`src/rtl/cpu_types_pkg.sv`:
```
// Shared CPU types: data word, opcodes, data-memory FSM state and access kind.
package cpu_types_pkg;

    localparam int unsigned WORD_W = 32;

    typedef logic [WORD_W-1:0] word_t;

    typedef enum logic [5:0] {
        RTYPE = 6'h00,
        J     = 6'h02,
        JAL   = 6'h03,
        BEQ   = 6'h04,
        BNE   = 6'h05,
        ADDI  = 6'h08,
        LW    = 6'h23,
        SW    = 6'h2B,
        LL    = 6'h30,
        SC    = 6'h38,
        HALT  = 6'h3F
    } opcode_t;

    typedef enum logic [1:0] {
        IDLE = 2'd0,
        REQ  = 2'd1,
        DONE = 2'd2
    } dmem_state_t;

    typedef enum logic [1:0] {
        ACC_LOAD  = 2'd0,
        ACC_STORE = 2'd1,
        ACC_LL    = 2'd2,
        ACC_SC    = 2'd3
    } acc_kind_t;

    // Classify a request; any write request is a store, even if a read is also raised.
    function automatic acc_kind_t decode_kind(input logic wen, input logic ll, input logic sc);
        if (wen) begin
            return sc ? ACC_SC : ACC_STORE;
        end
        return ll ? ACC_LL : ACC_LOAD;
    endfunction

endpackage

```
`src/rtl/ll_link_reg.sv`:
```
// Load-linked reservation: valid bit plus linked address, with SC match check.
module ll_link_reg
    import cpu_types_pkg::*;
(
    input  logic  clk_i,
    input  logic  rst_i,
    input  logic  set_i,        // LL completed
    input  word_t set_addr_i,
    input  logic  clr_i,        // SC completed (pass or fail)
    input  logic  st_i,         // local plain store completed
    input  word_t st_addr_i,
    input  logic  inv_i,        // external invalidate
    input  word_t inv_addr_i,
    input  word_t chk_addr_i,   // SC address under test
    output logic  match_o
);

    logic  linkvalid_q;
    word_t linkaddr_q;

    // A new link always beats any same-edge clear so an LL is never lost.
    always_ff @(posedge clk_i) begin
        if (rst_i) begin
            linkvalid_q <= 1'b0;
            linkaddr_q  <= '0;
        end else if (set_i) begin
            linkvalid_q <= 1'b1;
            linkaddr_q  <= set_addr_i;
        end else if (clr_i
                     || (st_i  && (st_addr_i  == linkaddr_q))
                     || (inv_i && (inv_addr_i == linkaddr_q))) begin
            linkvalid_q <= 1'b0;
        end
    end

    assign match_o = linkvalid_q && (linkaddr_q == chk_addr_i);

endmodule

```
`src/rtl/dmem_access.sv`:
```
// MEM-stage data-memory sequencer: one cache access at a time, LL/SC aware.
module dmem_access
    import cpu_types_pkg::*;
(
    input  logic  CLK,
    input  logic  RST,
    input  logic  memREN,
    input  logic  memWEN,
    input  logic  isLL,
    input  logic  isSC,
    input  word_t addr,
    input  word_t storedata,
    input  logic  flush,
    output logic  dREN,
    output logic  dWEN,
    output word_t daddr,
    output word_t dstore,
    input  logic  dhit,
    input  word_t dload,
    input  logic  linkinv,
    input  word_t linkinvaddr,
    output word_t dmemloadIN,
    output logic  stall,
    output logic  done
);

    dmem_state_t state_q;
    acc_kind_t   kind_q;
    word_t       addr_q;
    word_t       data_q;
    word_t       load_q;
    logic        flushed_q;
    logic        dren_q;
    logic        dwen_q;

    logic        accept_c;
    acc_kind_t   new_kind_c;
    logic        link_match_c;
    logic        sc_fail_c;
    logic        complete_c;

    assign accept_c     = (state_q == IDLE) && (memREN || memWEN) && !flush;
    assign new_kind_c   = decode_kind(memWEN, isLL, isSC);
    assign sc_fail_c    = accept_c && (new_kind_c == ACC_SC) && !link_match_c;
    assign complete_c   = (state_q == REQ) && dhit;

    ll_link_reg u_link (
        .clk_i      (CLK),
        .rst_i      (RST),
        .set_i      (complete_c && (kind_q == ACC_LL)),
        .set_addr_i (addr_q),
        .clr_i      (sc_fail_c || (complete_c && (kind_q == ACC_SC))),
        .st_i       (complete_c && (kind_q == ACC_STORE)),
        .st_addr_i  (addr_q),
        .inv_i      (linkinv),
        .inv_addr_i (linkinvaddr),
        .chk_addr_i (addr),
        .match_o    (link_match_c)
    );

    // Access FSM; bus strobes are registered so dhit never reaches dREN/dWEN combinationally.
    always_ff @(posedge CLK) begin
        if (RST) begin
            state_q   <= IDLE;
            kind_q    <= ACC_LOAD;
            addr_q    <= '0;
            data_q    <= '0;
            load_q    <= '0;
            flushed_q <= 1'b0;
            dren_q    <= 1'b0;
            dwen_q    <= 1'b0;
        end else begin
            case (state_q)
                IDLE: begin
                    if (accept_c) begin
                        addr_q    <= addr;
                        data_q    <= storedata;
                        kind_q    <= new_kind_c;
                        flushed_q <= 1'b0;
                        if (sc_fail_c) begin
                            // Reservation already lost: answer 0 without touching the cache.
                            load_q  <= '0;
                            state_q <= DONE;
                        end else begin
                            dren_q  <= (new_kind_c == ACC_LOAD) || (new_kind_c == ACC_LL);
                            dwen_q  <= (new_kind_c == ACC_STORE) || (new_kind_c == ACC_SC);
                            state_q <= REQ;
                        end
                    end
                end
                REQ: begin
                    // A flush cannot abandon the bus transaction; it only kills the done pulse.
                    if (flush) begin
                        flushed_q <= 1'b1;
                    end
                    if (dhit) begin
                        dren_q <= 1'b0;
                        dwen_q <= 1'b0;
                        case (kind_q)
                            ACC_LOAD, ACC_LL: load_q <= dload;
                            ACC_SC:           load_q <= WORD_W'(1);
                            default:          load_q <= load_q;
                        endcase
                        state_q <= (flushed_q || flush) ? IDLE : DONE;
                    end
                end
                DONE: begin
                    state_q <= IDLE;
                end
                default: begin
                    state_q <= IDLE;
                end
            endcase
        end
    end

    assign dREN       = dren_q;
    assign dWEN       = dwen_q;
    assign daddr      = addr_q;
    assign dstore     = data_q;
    assign dmemloadIN = load_q;
    // The acceptance cycle must freeze the pipeline too, hence the input term.
    assign stall      = accept_c || (state_q == REQ);
    assign done       = (state_q == DONE) && !flush;

endmodule

```
`config.mk`:
```
export PLATFORM = asap7
export DESIGN_NAME = dmem_access
export DESIGN_NICKNAME = d
export VERILOG_FILES = /design/src/rtl/cpu_types_pkg.sv /design/src/rtl/ll_link_reg.sv /design/src/rtl/dmem_access.sv
export SDC_FILE = /design/constraint.sdc
export NUM_CORES = 1
export LEC_CHECK = 0
export ABC_AREA = 1
export BUFFER_PORTS_ARGS = -buffer_cell BUFx2_ASAP7_75t_R
export CAP_MARGIN = 20
export CORE_UTILIZATION = 40
export CORNER = BC
export CTS_CLUSTER_DIAMETER = 40
export DETAILED_ROUTE_END_ITERATION = 10
export SLEW_MARGIN = 20
export SYNTH_ARGS = -nofsm -noshare
export SYNTH_HDL_FRONTEND = slang
export SYNTH_SLANG_ARGS = --single-unit
```
`constraint.sdc`:
```
# times in ps, capacitances in fF
create_clock -name CLK -period 388 [get_ports CLK]
set_clock_uncertainty 10 [all_clocks]
set_input_delay 116.4 -clock CLK [delete_from_list [all_inputs] [get_ports CLK]]
set_output_delay 116.4 -clock CLK [all_outputs]
set_load 2 [all_outputs]
```
==> results.cfg, run 1 <==
[sta]
slew_headroom_pct = 27.15
worst_pin_slew_ps = 233.1
period_needed_ps = 324.6
fin_crit_sh_pct = 83.66
final_hold_viol_count = 0
slew_viol_final = 0
setup_tns_ps = 0
max_clock_freq_mhz = 3081
rsz0062_at_grt = false
setup_viol = 0

[yosys]
yosys_warnings = 1
synthTopCellsByArea = DFFHQNx1 35%, OA21x2 12%, NAND2x1 7.5%
synth_top_area_share_pct = 35.08
synth-compound-area-share_pct = 30.99
synth_xor_area_share_pct = 8.113
yosysSeqAreaShare_pct = 35.08
netlist-cell-type-count = 36
async_flop_share_pct = 0
synth_cells = 873
yosysTopAreaCell = DFFHQNx1
synthAdderAreaFrac_pct = 0
yosys.area_share.simple_pct = 15.17
syn_area_per_cell_um2 = 0.1295
synth_nets = 1010
synth_flop_cell = DFFHQNx1
syn_area_um2 = 113.0
synth_comb_area_leader = compound AO/OA/AOI/OAI gates
ys_ff_latch = 136

[critical_path]
max_stage_delay_ps = 21
reg2reg_from = u_link.linkaddr_q[24]$_SDFFE_PP0P_
path_cells = BUFx2, INVx2, OA21x2, NAND2x2, NAND2x1, BUFx2
crit_cells = 6
path_buf_inv = 3
rr_endpoint = dmemloadIN[7]$_SDFFE_PP0P_
crit_fanout = 5
cp.arrival_ps = 198
crit_type = input pin to output port
critPathTopFamily = buffers and inverters
r2r_slack_ps = 107
cp-start-kind = input pin
critPathRequiredTime_ps = 262
critPathMostFrequentCell = BUFx2
critical_path.slowest_cell = OA21x2
crit_path_end_kind = output port
reg2reg_depth = 11

[grt]
grt_use_total_pct = 9.500
grt_pass1_vias = 7804
grt_overflow = 0
grt_max_degree = 69
grt_pass1_wl_mm = 4.226

[hold_path]
worstHoldPathCells = 3
min_to = dmemloadIN[10]$_SDFFE_PP0P_
hold_path_class = flop to flop
hold_path.startpoint = dmemloadIN[10]$_SDFFE_PP0P_

[route]
drtAntennaViolNets = 0
vias = 8382
viasPerCell = 6.910
drt-initial-drc-count = 156
routed_wl_mm = 2.805
wl_per_cell_um = 2.312
dr.pass1.iters = 3
drcViolationCount = 0

[cells_and_area]
ff_latch_area_um2 = 39.66
fillers = 1505
n_antenna_cell = 0
area_delta_synth_final_pct = 19.09
multi_input_area_um2 = 61.37
layout-drive-gt1-share_pct = 51.15
nNetsFinal = 1218
finish.utilization_pct = 48.83

[floorplan]
pin_count = 237
fp.dieW_um = 18.81
num_rows = 61
core_um2 = 275.7
die_h_um = 18.81
start_util_pct = 41.00
die_area_um2 = 353.8

[power]
ir_drop_mv = 3.162
power_density_nw_per_um2 = 11170
p_leak_nw = 86.31

[flow_run]
drv_cap = 0

[clock_tree]
hold_buffers = 0
post-cts-setup-buffers = 0
h-tree-depth = 4
cts_buffer_depth = 2
cts_tree = done
cts_buffers = 17
cts-root-buf = BUFx4
cts_num_sinks = 136
clkLatencyLatePin_ps = 63
clkSlewWorstSetupHoldPaths_ps = 12
post_cts_resized = 0

[placed_design]
numPortBuffers = 236
place_congestion = 0.5723
hpwlAfterDp_mm = 2.078

[outcome]
status = finished, final reports clean
worst min-delay path: cells and delay by family (launching register included):
family	cells	cell delay, ps
DFF	1	35
AOI/OAI and AO/OA	2	12
buffers and inverters	1	8
metrics by stage:
| step | worst slack [ps] | hold slack (ps) | cells | cell area [um2] | total power, mW |
|---|---|---|---|---|---|
| 2_1_floorplan | 71.39 | 32.14 | 873 | 113.0 | 0.8499 |
| 3_3_place_gp | 60.05 | 33.35 | 1184 | 129.2 | 0.9297 |
| 3_5_place_dp | 57.96 | 33.41 | 1184 | 129.2 | 0.9291 |
| 4_1_cts | 63.71 | 33.80 | 1213 | 134.6 | 1.514 |
| 5_1_grt | 60.44 | 35.43 | 1213 | 134.6 | 1.544 |
| 6_report | 63.39 | 33.52 | 1213 | 134.6 | 1.503 |
logic make-up (layout without fill, tap and decap cells):
group | Yosys count | in the layout
xor gates and xnor gates | 57 | 57
AOI/OAI and AO/OA | 311 | 311
DFF | 136 | 136
and+or+nand+nor | 175 | 175
buffers and inverters | 194 | 412
report_power, final:
| group | switching, mW | internal, mW | leakage (nW) |
|---|---|---|---|
| registers | 0.0162 | 0.570 | 22.2 |
| logic | 0.173 | 0.153 | 59.0 |
| clock network | 0.232 | 0.359 | 5.10 |
| total | 0.421 | 1.08 | 86.3 |
how the worst max path moves through the flow:
stage,slack (ps),from,end
floorplan,71,flush,stall
global placement,60,addr[27],dmemloadIN[18]$_SDFFE_PP0P_
detailed placement,58,addr[9],dmemloadIN[11]$_SDFFE_PP0P_
CTS,64,flush,stall
global route,60,flush,stall
finish,63,flush,stall
metal layers:
| metal | up-vias | GRT usage (%) | routed length [um] |
|---|---|---|---|
| M2 | 4489 | 23.32 | 1242 |
| M6 | 0 | 0 | 0 |
| M1 | 3283 | - | - |
| M7 | - | 0 | 0 |
| M5 | 0 | 3.563 | 138 |
| M4 | 144 | 3.529 | 225 |
| M3 | 466 | 16.51 | 1198 |
Yosys cell counts, types with 14 or more instances:
| library cell | number |
|---|---|
| BUFx2 | 45 |
| OA21x2 | 133 |
| NOR2x1 | 34 |
| OA211x2 | 64 |
| AOI21x1 | 43 |
| INVx1 | 130 |
| XNOR2x2 | 29 |
| OAI21x1 | 35 |
| DFFHQNx1 | 136 |
| XOR2x2 | 26 |
| AOI22x1 | 14 |
| NAND2x1 | 97 |
flip-flops by register name, summed over array words and instances, names as in the netlist:
| name | count |
|---|---|
| dREN | 1 |
| dWEN | 1 |
| flushed_q | 1 |
| u_link.linkvalid_q | 1 |
| daddr | 32 |
| dstore | 32 |
| kind_q | 2 |
| state_q | 2 |
| dmemloadIN | 32 |
| u_link.linkaddr_q | 32 |
cells in the final DEF, fill, tap and decap left out, drive strengths merged, types with 4 or more instances in the layout:
cell    instances
DFFHQN        136
AO22            8
AOI21          43
OAI22           4
AO21            4
XOR2           28
NAND2         109
BUF           272
INV           140
AOI22          14
OA211          64
OAI21          35
NOR2           35
AND3            7
NOR3            6
AND2            4
OA21          133
NAND3           8
XNOR2          29
final cells by class:
| cell class | instances | share of cell area (%) |
|---|---|---|
| Multi-Input combinational cell | 543 | 45.59 |
| Sequential cell | 136 | 29.46 |
| Timing Repair Buffer | 251 | 13.97 |
| Inverter | 132 | 4.321 |
| Clock buffer | 21 | 3.498 |
| Tap cell | 122 | 2.643 |
| Clock inverter | 8 | 0.5199 |
Power figures use the tool's default switching activity.
==> run 2: changes to the inputs <==
--- a/config.mk
+++ b/config.mk
@@ -5,13 +5,14 @@
 export SDC_FILE = /design/constraint.sdc
 export NUM_CORES = 1
 export LEC_CHECK = 0
-export ABC_AREA = 1
+export ABC_AREA = 0
 export BUFFER_PORTS_ARGS = -buffer_cell BUFx2_ASAP7_75t_R
 export CAP_MARGIN = 20
 export CORE_UTILIZATION = 40
 export CORNER = BC
 export CTS_CLUSTER_DIAMETER = 40
 export DETAILED_ROUTE_END_ITERATION = 10
+export PLACE_DENSITY = 0.68
 export SLEW_MARGIN = 20
 export SYNTH_ARGS = -nofsm -noshare
 export SYNTH_HDL_FRONTEND = slang
==> constraint.sdc (replaced) <==
# times in ps, capacitances in fF
create_clock -name CLK -period 270 [get_ports CLK]
set_clock_uncertainty 10 [all_clocks]
set_input_delay 81 -clock CLK [delete_from_list [all_inputs] [get_ports CLK]]
set_output_delay 81 -clock CLK [all_outputs]
set_load 2 [all_outputs]
==> run 2 against run 1 <==
Effect of this change:
- first-iteration DRC count up 3.8%
- clock power up 73%
- cell area down 4.5%
- sequential share of layout area up 1.4 points
- global-route usage up 0.31 points
==> results.cfg, run 2 <==
[clock_tree]
hold_buffers = 0
cts_buffers = 17
clkSlewWorstSetupHoldPaths_ps = 12
clkLatencyLatePin_ps = 62
cts_num_sinks = 136
cts_buffer_depth = 2
cts_tree = done
cts-root-buf = BUFx4
h-tree-depth = 4

[sta]
fin_crit_sh_pct = 97.64
setup_viol = 0
slew_viol_final = 0
period_needed_ps = 263.6
final_hold_viol_count = 0
worst_pin_slew_ps = 111.4
slew_headroom_pct = 65.18
max_clock_freq_mhz = 3793

[yosys]
syn_area_um2 = 102.0
netlist-cell-type-count = 32
yosys_warnings = 1
synthTopCellsByArea = DFFHQNx1 39%, OA211x2 12%, OR2x2 5.8%
yosysSeqAreaShare_pct = 38.89
async_flop_share_pct = 0
synth_most_common_cell = DFFHQNx1
synth_top_area_share_pct = 38.89
yosysTopAreaCell = DFFHQNx1
synth_nets = 922
ys_top_cells_by_count = 136 x DFFHQNx1, 110 x INVx1, 101 x OA211x2
synth_flop_cell = DFFHQNx1
ys_ff_latch = 136
syn_area_per_cell_um2 = 0.1299
synth_cells = 785

[grt]
grt_max_degree = 70
grt_pass1_vias = 7554
grt_overflow = 0
grt_pass1_wl_mm = 4.006
grt_use_total_pct = 9.807

[floorplan]
core_um2 = 249.5
die_h_um = 17.97
fp.dieW_um = 17.97
die_area_um2 = 322.8
pin_count = 237
start_util_pct = 40.88
num_rows = 58

[placed_design]
hpwlAfterDp_mm = 2.010
place_congestion = 0.5560
dp.cells = 1110
numPortBuffers = 236

[cells_and_area]
fin_cells = 1144
n_antenna_cell = 0
finish.utilization_pct = 51.54
layout_common_cells = 235 x BUFx2, 134 x DFFHQNx1, 109 x INVx1
nNetsFinal = 1153
fillers = 1310
layout-drive-gt1-share_pct = 53.79
area_delta_synth_final_pct = 26.09
final_common_cell = BUFx2

[outcome]
status = finished, final reports clean

[route]
vias = 8071
drt-initial-drc-count = 162
wl_per_cell_um = 2.322
drtAntennaViolNets = 0
routed_wl_mm = 2.656
drcViolationCount = 0
dr.pass1.iters = 4
viasPerCell = 7.055

[hold_path]
hold_path_class = input pin to flop

[power]
power_density_nw_per_um2 = 17840
p_leak_nw = 87.39
ir_drop_mv = 5.537

[critical_path]
cp.arrival_ps = 173
crit_type = flop to output port
crit_fanout = 4
cp-start-kind = flop
r2r_slack_ps = 31
crit_path_end_kind = output port
critPathRequiredTime_ps = 179

[flow_run]
drv_cap = 0
==> run 2: cell type report <==
cell class                 instances  area (um2)  area share [%]
inverter                         111       4.884           3.799
clock inverter                     4      0.3208          0.2495
clock buffer                      27       6.488           5.046
sequential                       136       39.69           30.87
multi-input combinational        475       52.49           40.82
tap                              116       3.383           2.631
timing repair buffer             275       21.33           16.59
==> run 2: worst paths after layout <==
kind / startpoint / endpoint / cells past startpoint
worst min-delay path: RST / state_q[1]$_SDFFE_PP0P_ / 2
worst min register to register: dmemloadIN[17]$_SDFFE_PP0P_ / dmemloadIN[17]$_SDFFE_PP0P_ / 2
worst max register to register: u_link.linkaddr_q[19]$_SDFFE_PP0P_ / dmemloadIN[5]$_SDFFE_PP0P_ / 7
worst max-delay path: state_q[1]$_SDFFE_PP0P_ / stall / 4
==> run 2: stage by stage <==
| stage | area [um2] | worst slack [ps] | power, mW | setup TNS [ps] | hold WS, ps |
|---|---|---|---|---|---|
| floorplan | 102.0 | 6.939 | 1.158 | 0 | 39.03 |
| global placement | 121.3 | -13.41 | 1.291 | -402.4 | 40.31 |
| detailed placement | 121.3 | -13.95 | 1.292 | -423.0 | 40.12 |
| CTS | 128.4 | 0.2328 | 2.302 | 0 | 27.22 |
| global route | 128.6 | -0.2311 | 2.346 | -0.2311 | 29.53 |
| finish | 128.6 | 6.363 | 2.294 | 0 | 30.94 |
==> run 2: routing by layer <==
metal / wire length, um / track usage [%] / part of all wire, %
M7: 0 / 0 / 0
M6: 0 / 0 / 0
M5: 124 / 3.059 / 4.7
M4: 302 / 4.440 / 11
M3: 1165 / 17.89 / 44
M2: 1065 / 22.93 / 40
==> run 2: report_power, final <==
| part | switching (mW) | leakage (nW) | total (mW) | internal [mW] |
|---|---|---|---|---|
| sequential | 0.0284 | 22.3 | 0.856 | 0.828 |
| combinational | 0.196 | 58.6 | 0.417 | 0.222 |
| clock | 0.325 | 6.58 | 1.02 | 0.695 |
| total | 0.549 | 87.4 | 2.29 | 1.74 |
==> run 2: repair_timing <==
action                                 4_1_cts  5_1_grt
setup buffers                                2        1
pin swaps                                    1        2
gates resized for setup                      3        5
setup endpoints to repair                    1        2
cloned                                       0        0
endpoints found under the hold margin        0        0
==> run 2: cells by family (layout without fill, tap and decap cells) <==
kind of cell	after synthesis	after routing	synth area share [%]
AND/OR/NAND/NOR	233	233	21.82
AO/OA/AOI/OAI	190	190	21.42
buffers and inverters	174	417	9.694
flip-flops	136	136	38.89
XOR/XNOR	52	52	8.178
==> run 2: critical path, stage by stage (launching register included) <==
cell and delay [ps]:
DFFHQNx2 49, NAND2x1 11, OR3x1 26, NAND2x1 10, BUFx3 15
==> run 3: changes to the inputs <==
--- a/config.mk
+++ b/config.mk
@@ -12,6 +12,7 @@
 export CORNER = BC
 export CTS_CLUSTER_DIAMETER = 40
 export DETAILED_ROUTE_END_ITERATION = 10
+export MAX_ROUTING_LAYER = M5
 export PLACE_DENSITY = 0.68
 export SLEW_MARGIN = 20
 export SYNTH_ARGS = -nofsm -noshare
==> run 3 against run 2 <==
Effect of this change:
- sequential power about the same
- die area unchanged
- clock-buffer cell count down 2
- core utilization down 0.28 points
- largest cell class unchanged
- highest routed layer unchanged
==> results.cfg, run 3 (same netlist as run 2, synthesis figures left out) <==
[power]
power.total_mw = 2.215
ir_drop_mv = 5.800
p_int_mw = 1.663
seq_power_share_pct = 38.7
p_leak_nw = 86.48
combPwrFrac_pct = 18.8
swShare_pct = 24.92
switchingPower_uw = 551.9
clkPwrFrac_pct = 42.5
power_density_nw_per_um2 = 17320

[placed_design]
hpwlAfterDp_mm = 2.007
numPortBuffers = 236
place_congestion = 0.5929
post-place-ws_ps = -12.89

[sta]
rsz0062_at_grt = true
period_needed_ps = 267.9
max_clock_freq_mhz = 3732
whs_ps = 30.66
setup_viol = 0
fin_crit_sh_pct = 99.23
slew_headroom_pct = 68.72
setup_slack_ps = 2.077
worst_pin_slew_ps = 100.1
final_hold_viol_count = 0
slew_viol_final = 0

[floorplan]
die_area_um2 = 322.8
die_h_um = 17.97
start_util_pct = 40.88
fp.dieW_um = 17.97
core_um2 = 249.5
pin_count = 237
num_rows = 58

[grt]
grt_pass1_vias = 7422
grt_max_degree = 70
grt_pass1_wl_mm = 3.956
grt_use_total_pct = 12.64
grt_overflow = 0

[clock_tree]
clkLatencyLatePin_ps = 63
cts_num_sinks = 136
clkSlewWorstSetupHoldPaths_ps = 12
cts_buffer_depth = 2
cts_tree = done
cts-root-buf = BUFx4
cts_buffers = 17
hold_buffers = 0
h-tree-depth = 4

[cells_and_area]
area_delta_synth_final_pct = 25.41
layout-drive-gt1-share_pct = 53.89
layout_common_cells = 236 x BUFx2, 134 x DFFHQNx1, 109 x INVx1
final_common_cell = BUFx2
ff_latch_area_um2 = 39.69
n_antenna_cell = 0
fillers = 1352
nNetsFinal = 1153
multi_input_area_um2 = 52.55

[route]
drt-initial-drc-count = 187
wl_per_cell_um = 2.316
dr.pass1.iters = 4
vias = 8115
viasPerCell = 7.094
drcViolationCount = 0
drtAntennaViolNets = 0
routed_wl_mm = 2.649

[hold_path]
hold_path_class = input pin to flop

[critical_path]
cp-start-kind = flop
crit_fanout = 5
cp.arrival_ps = 177
crit_path_end_kind = output port
critPathRequiredTime_ps = 179
crit_type = flop to output port

[flow_run]
drv_cap = 0

[outcome]
status = finished, final reports clean
## run 3: cell types whose count changed in the layout (fill, tap and decap cells not counted), moves of 2 or more
cell | before | now
INVx3 | 3 | 5
BUFx6f | 12 | 9
BUFx24 | 5 | 3
BUFx3 | 28 | 30
## run 3: worst paths after layout
kind,startpoint,to,slack [ps],depth (start not counted)
setup / recovery,state_q[0]$_SDFFE_PP0P_,stall,2,4
hold reg to reg,dmemloadIN[1]$_SDFFE_PP0P_,dmemloadIN[1]$_SDFFE_PP0P_,41,2
setup reg to reg,u_link.linkaddr_q[19]$_SDFFE_PP0P_,dmemloadIN[6]$_SDFFE_PP0P_,32,7
hold / removal,RST,state_q[1]$_SDFFE_PP0P_,31,2
## run 3: area by class of cell
cell class | count | share of cell area, %
Inverter | 111 | 3.831
Tap cell | 116 | 2.645
Clock buffer | 25 | 4.446
Sequential cell | 136 | 31.03
Multi-Input combinational cell | 475 | 41.09
Timing Repair Buffer | 275 | 16.57
Clock inverter | 6 | 0.3876
## run 3: timing repair
action / CTS / global route
endpoints found under the setup margin: 1 / 2
gates resized for setup: 5 / 4
pin swaps: 2 / 2
setup buffers: 1 / 4
## run 3: through the flow
stage / std cells / TNS [ps] / utilization, % / cell area, um2
5_1_grt: 1144 / -5.797 / 51.26 / 127.9
3_5_place_dp: 1108 / -416.3 / 48.50 / 121.0
2_1_floorplan: 785 / 0 / - / 102.0
3_3_place_gp: 1108 / -410.6 / 48.50 / 121.0
6_report: 1144 / 0 / 51.26 / 127.9
4_1_cts: 1140 / -4.134 / 51.07 / 127.4
## run 3: layer usage
metal / vias up / track usage (%) / routed length, um
M7: - / - / 0
M4: 136 / 4.622 / 299
M5: 0 / 2.959 / 119
M1: 3165 / - / -
M6: 0 / - / 0
M2: 4261 / 22.17 / 1051
M3: 553 / 18.01 / 1179
## run 3: worst max-delay path: stages, from the launching register on
cell,delay [ps]
DFFHQNx2,53
NAND2x2,11
OR3x1,25
NAND2x1,10
BUFx3,15
## run 3: power by group through the flow
stage | clock network, mW | registers, mW | logic (mW)
floorplan | 0 | 0.874 | 0.284
global placement | 0 | 0.879 | 0.411
detailed placement | 0 | 0.879 | 0.411
CTS | 0.947 | 0.858 | 0.414
global route | 0.976 | 0.859 | 0.434
finish | 0.941 | 0.857 | 0.417
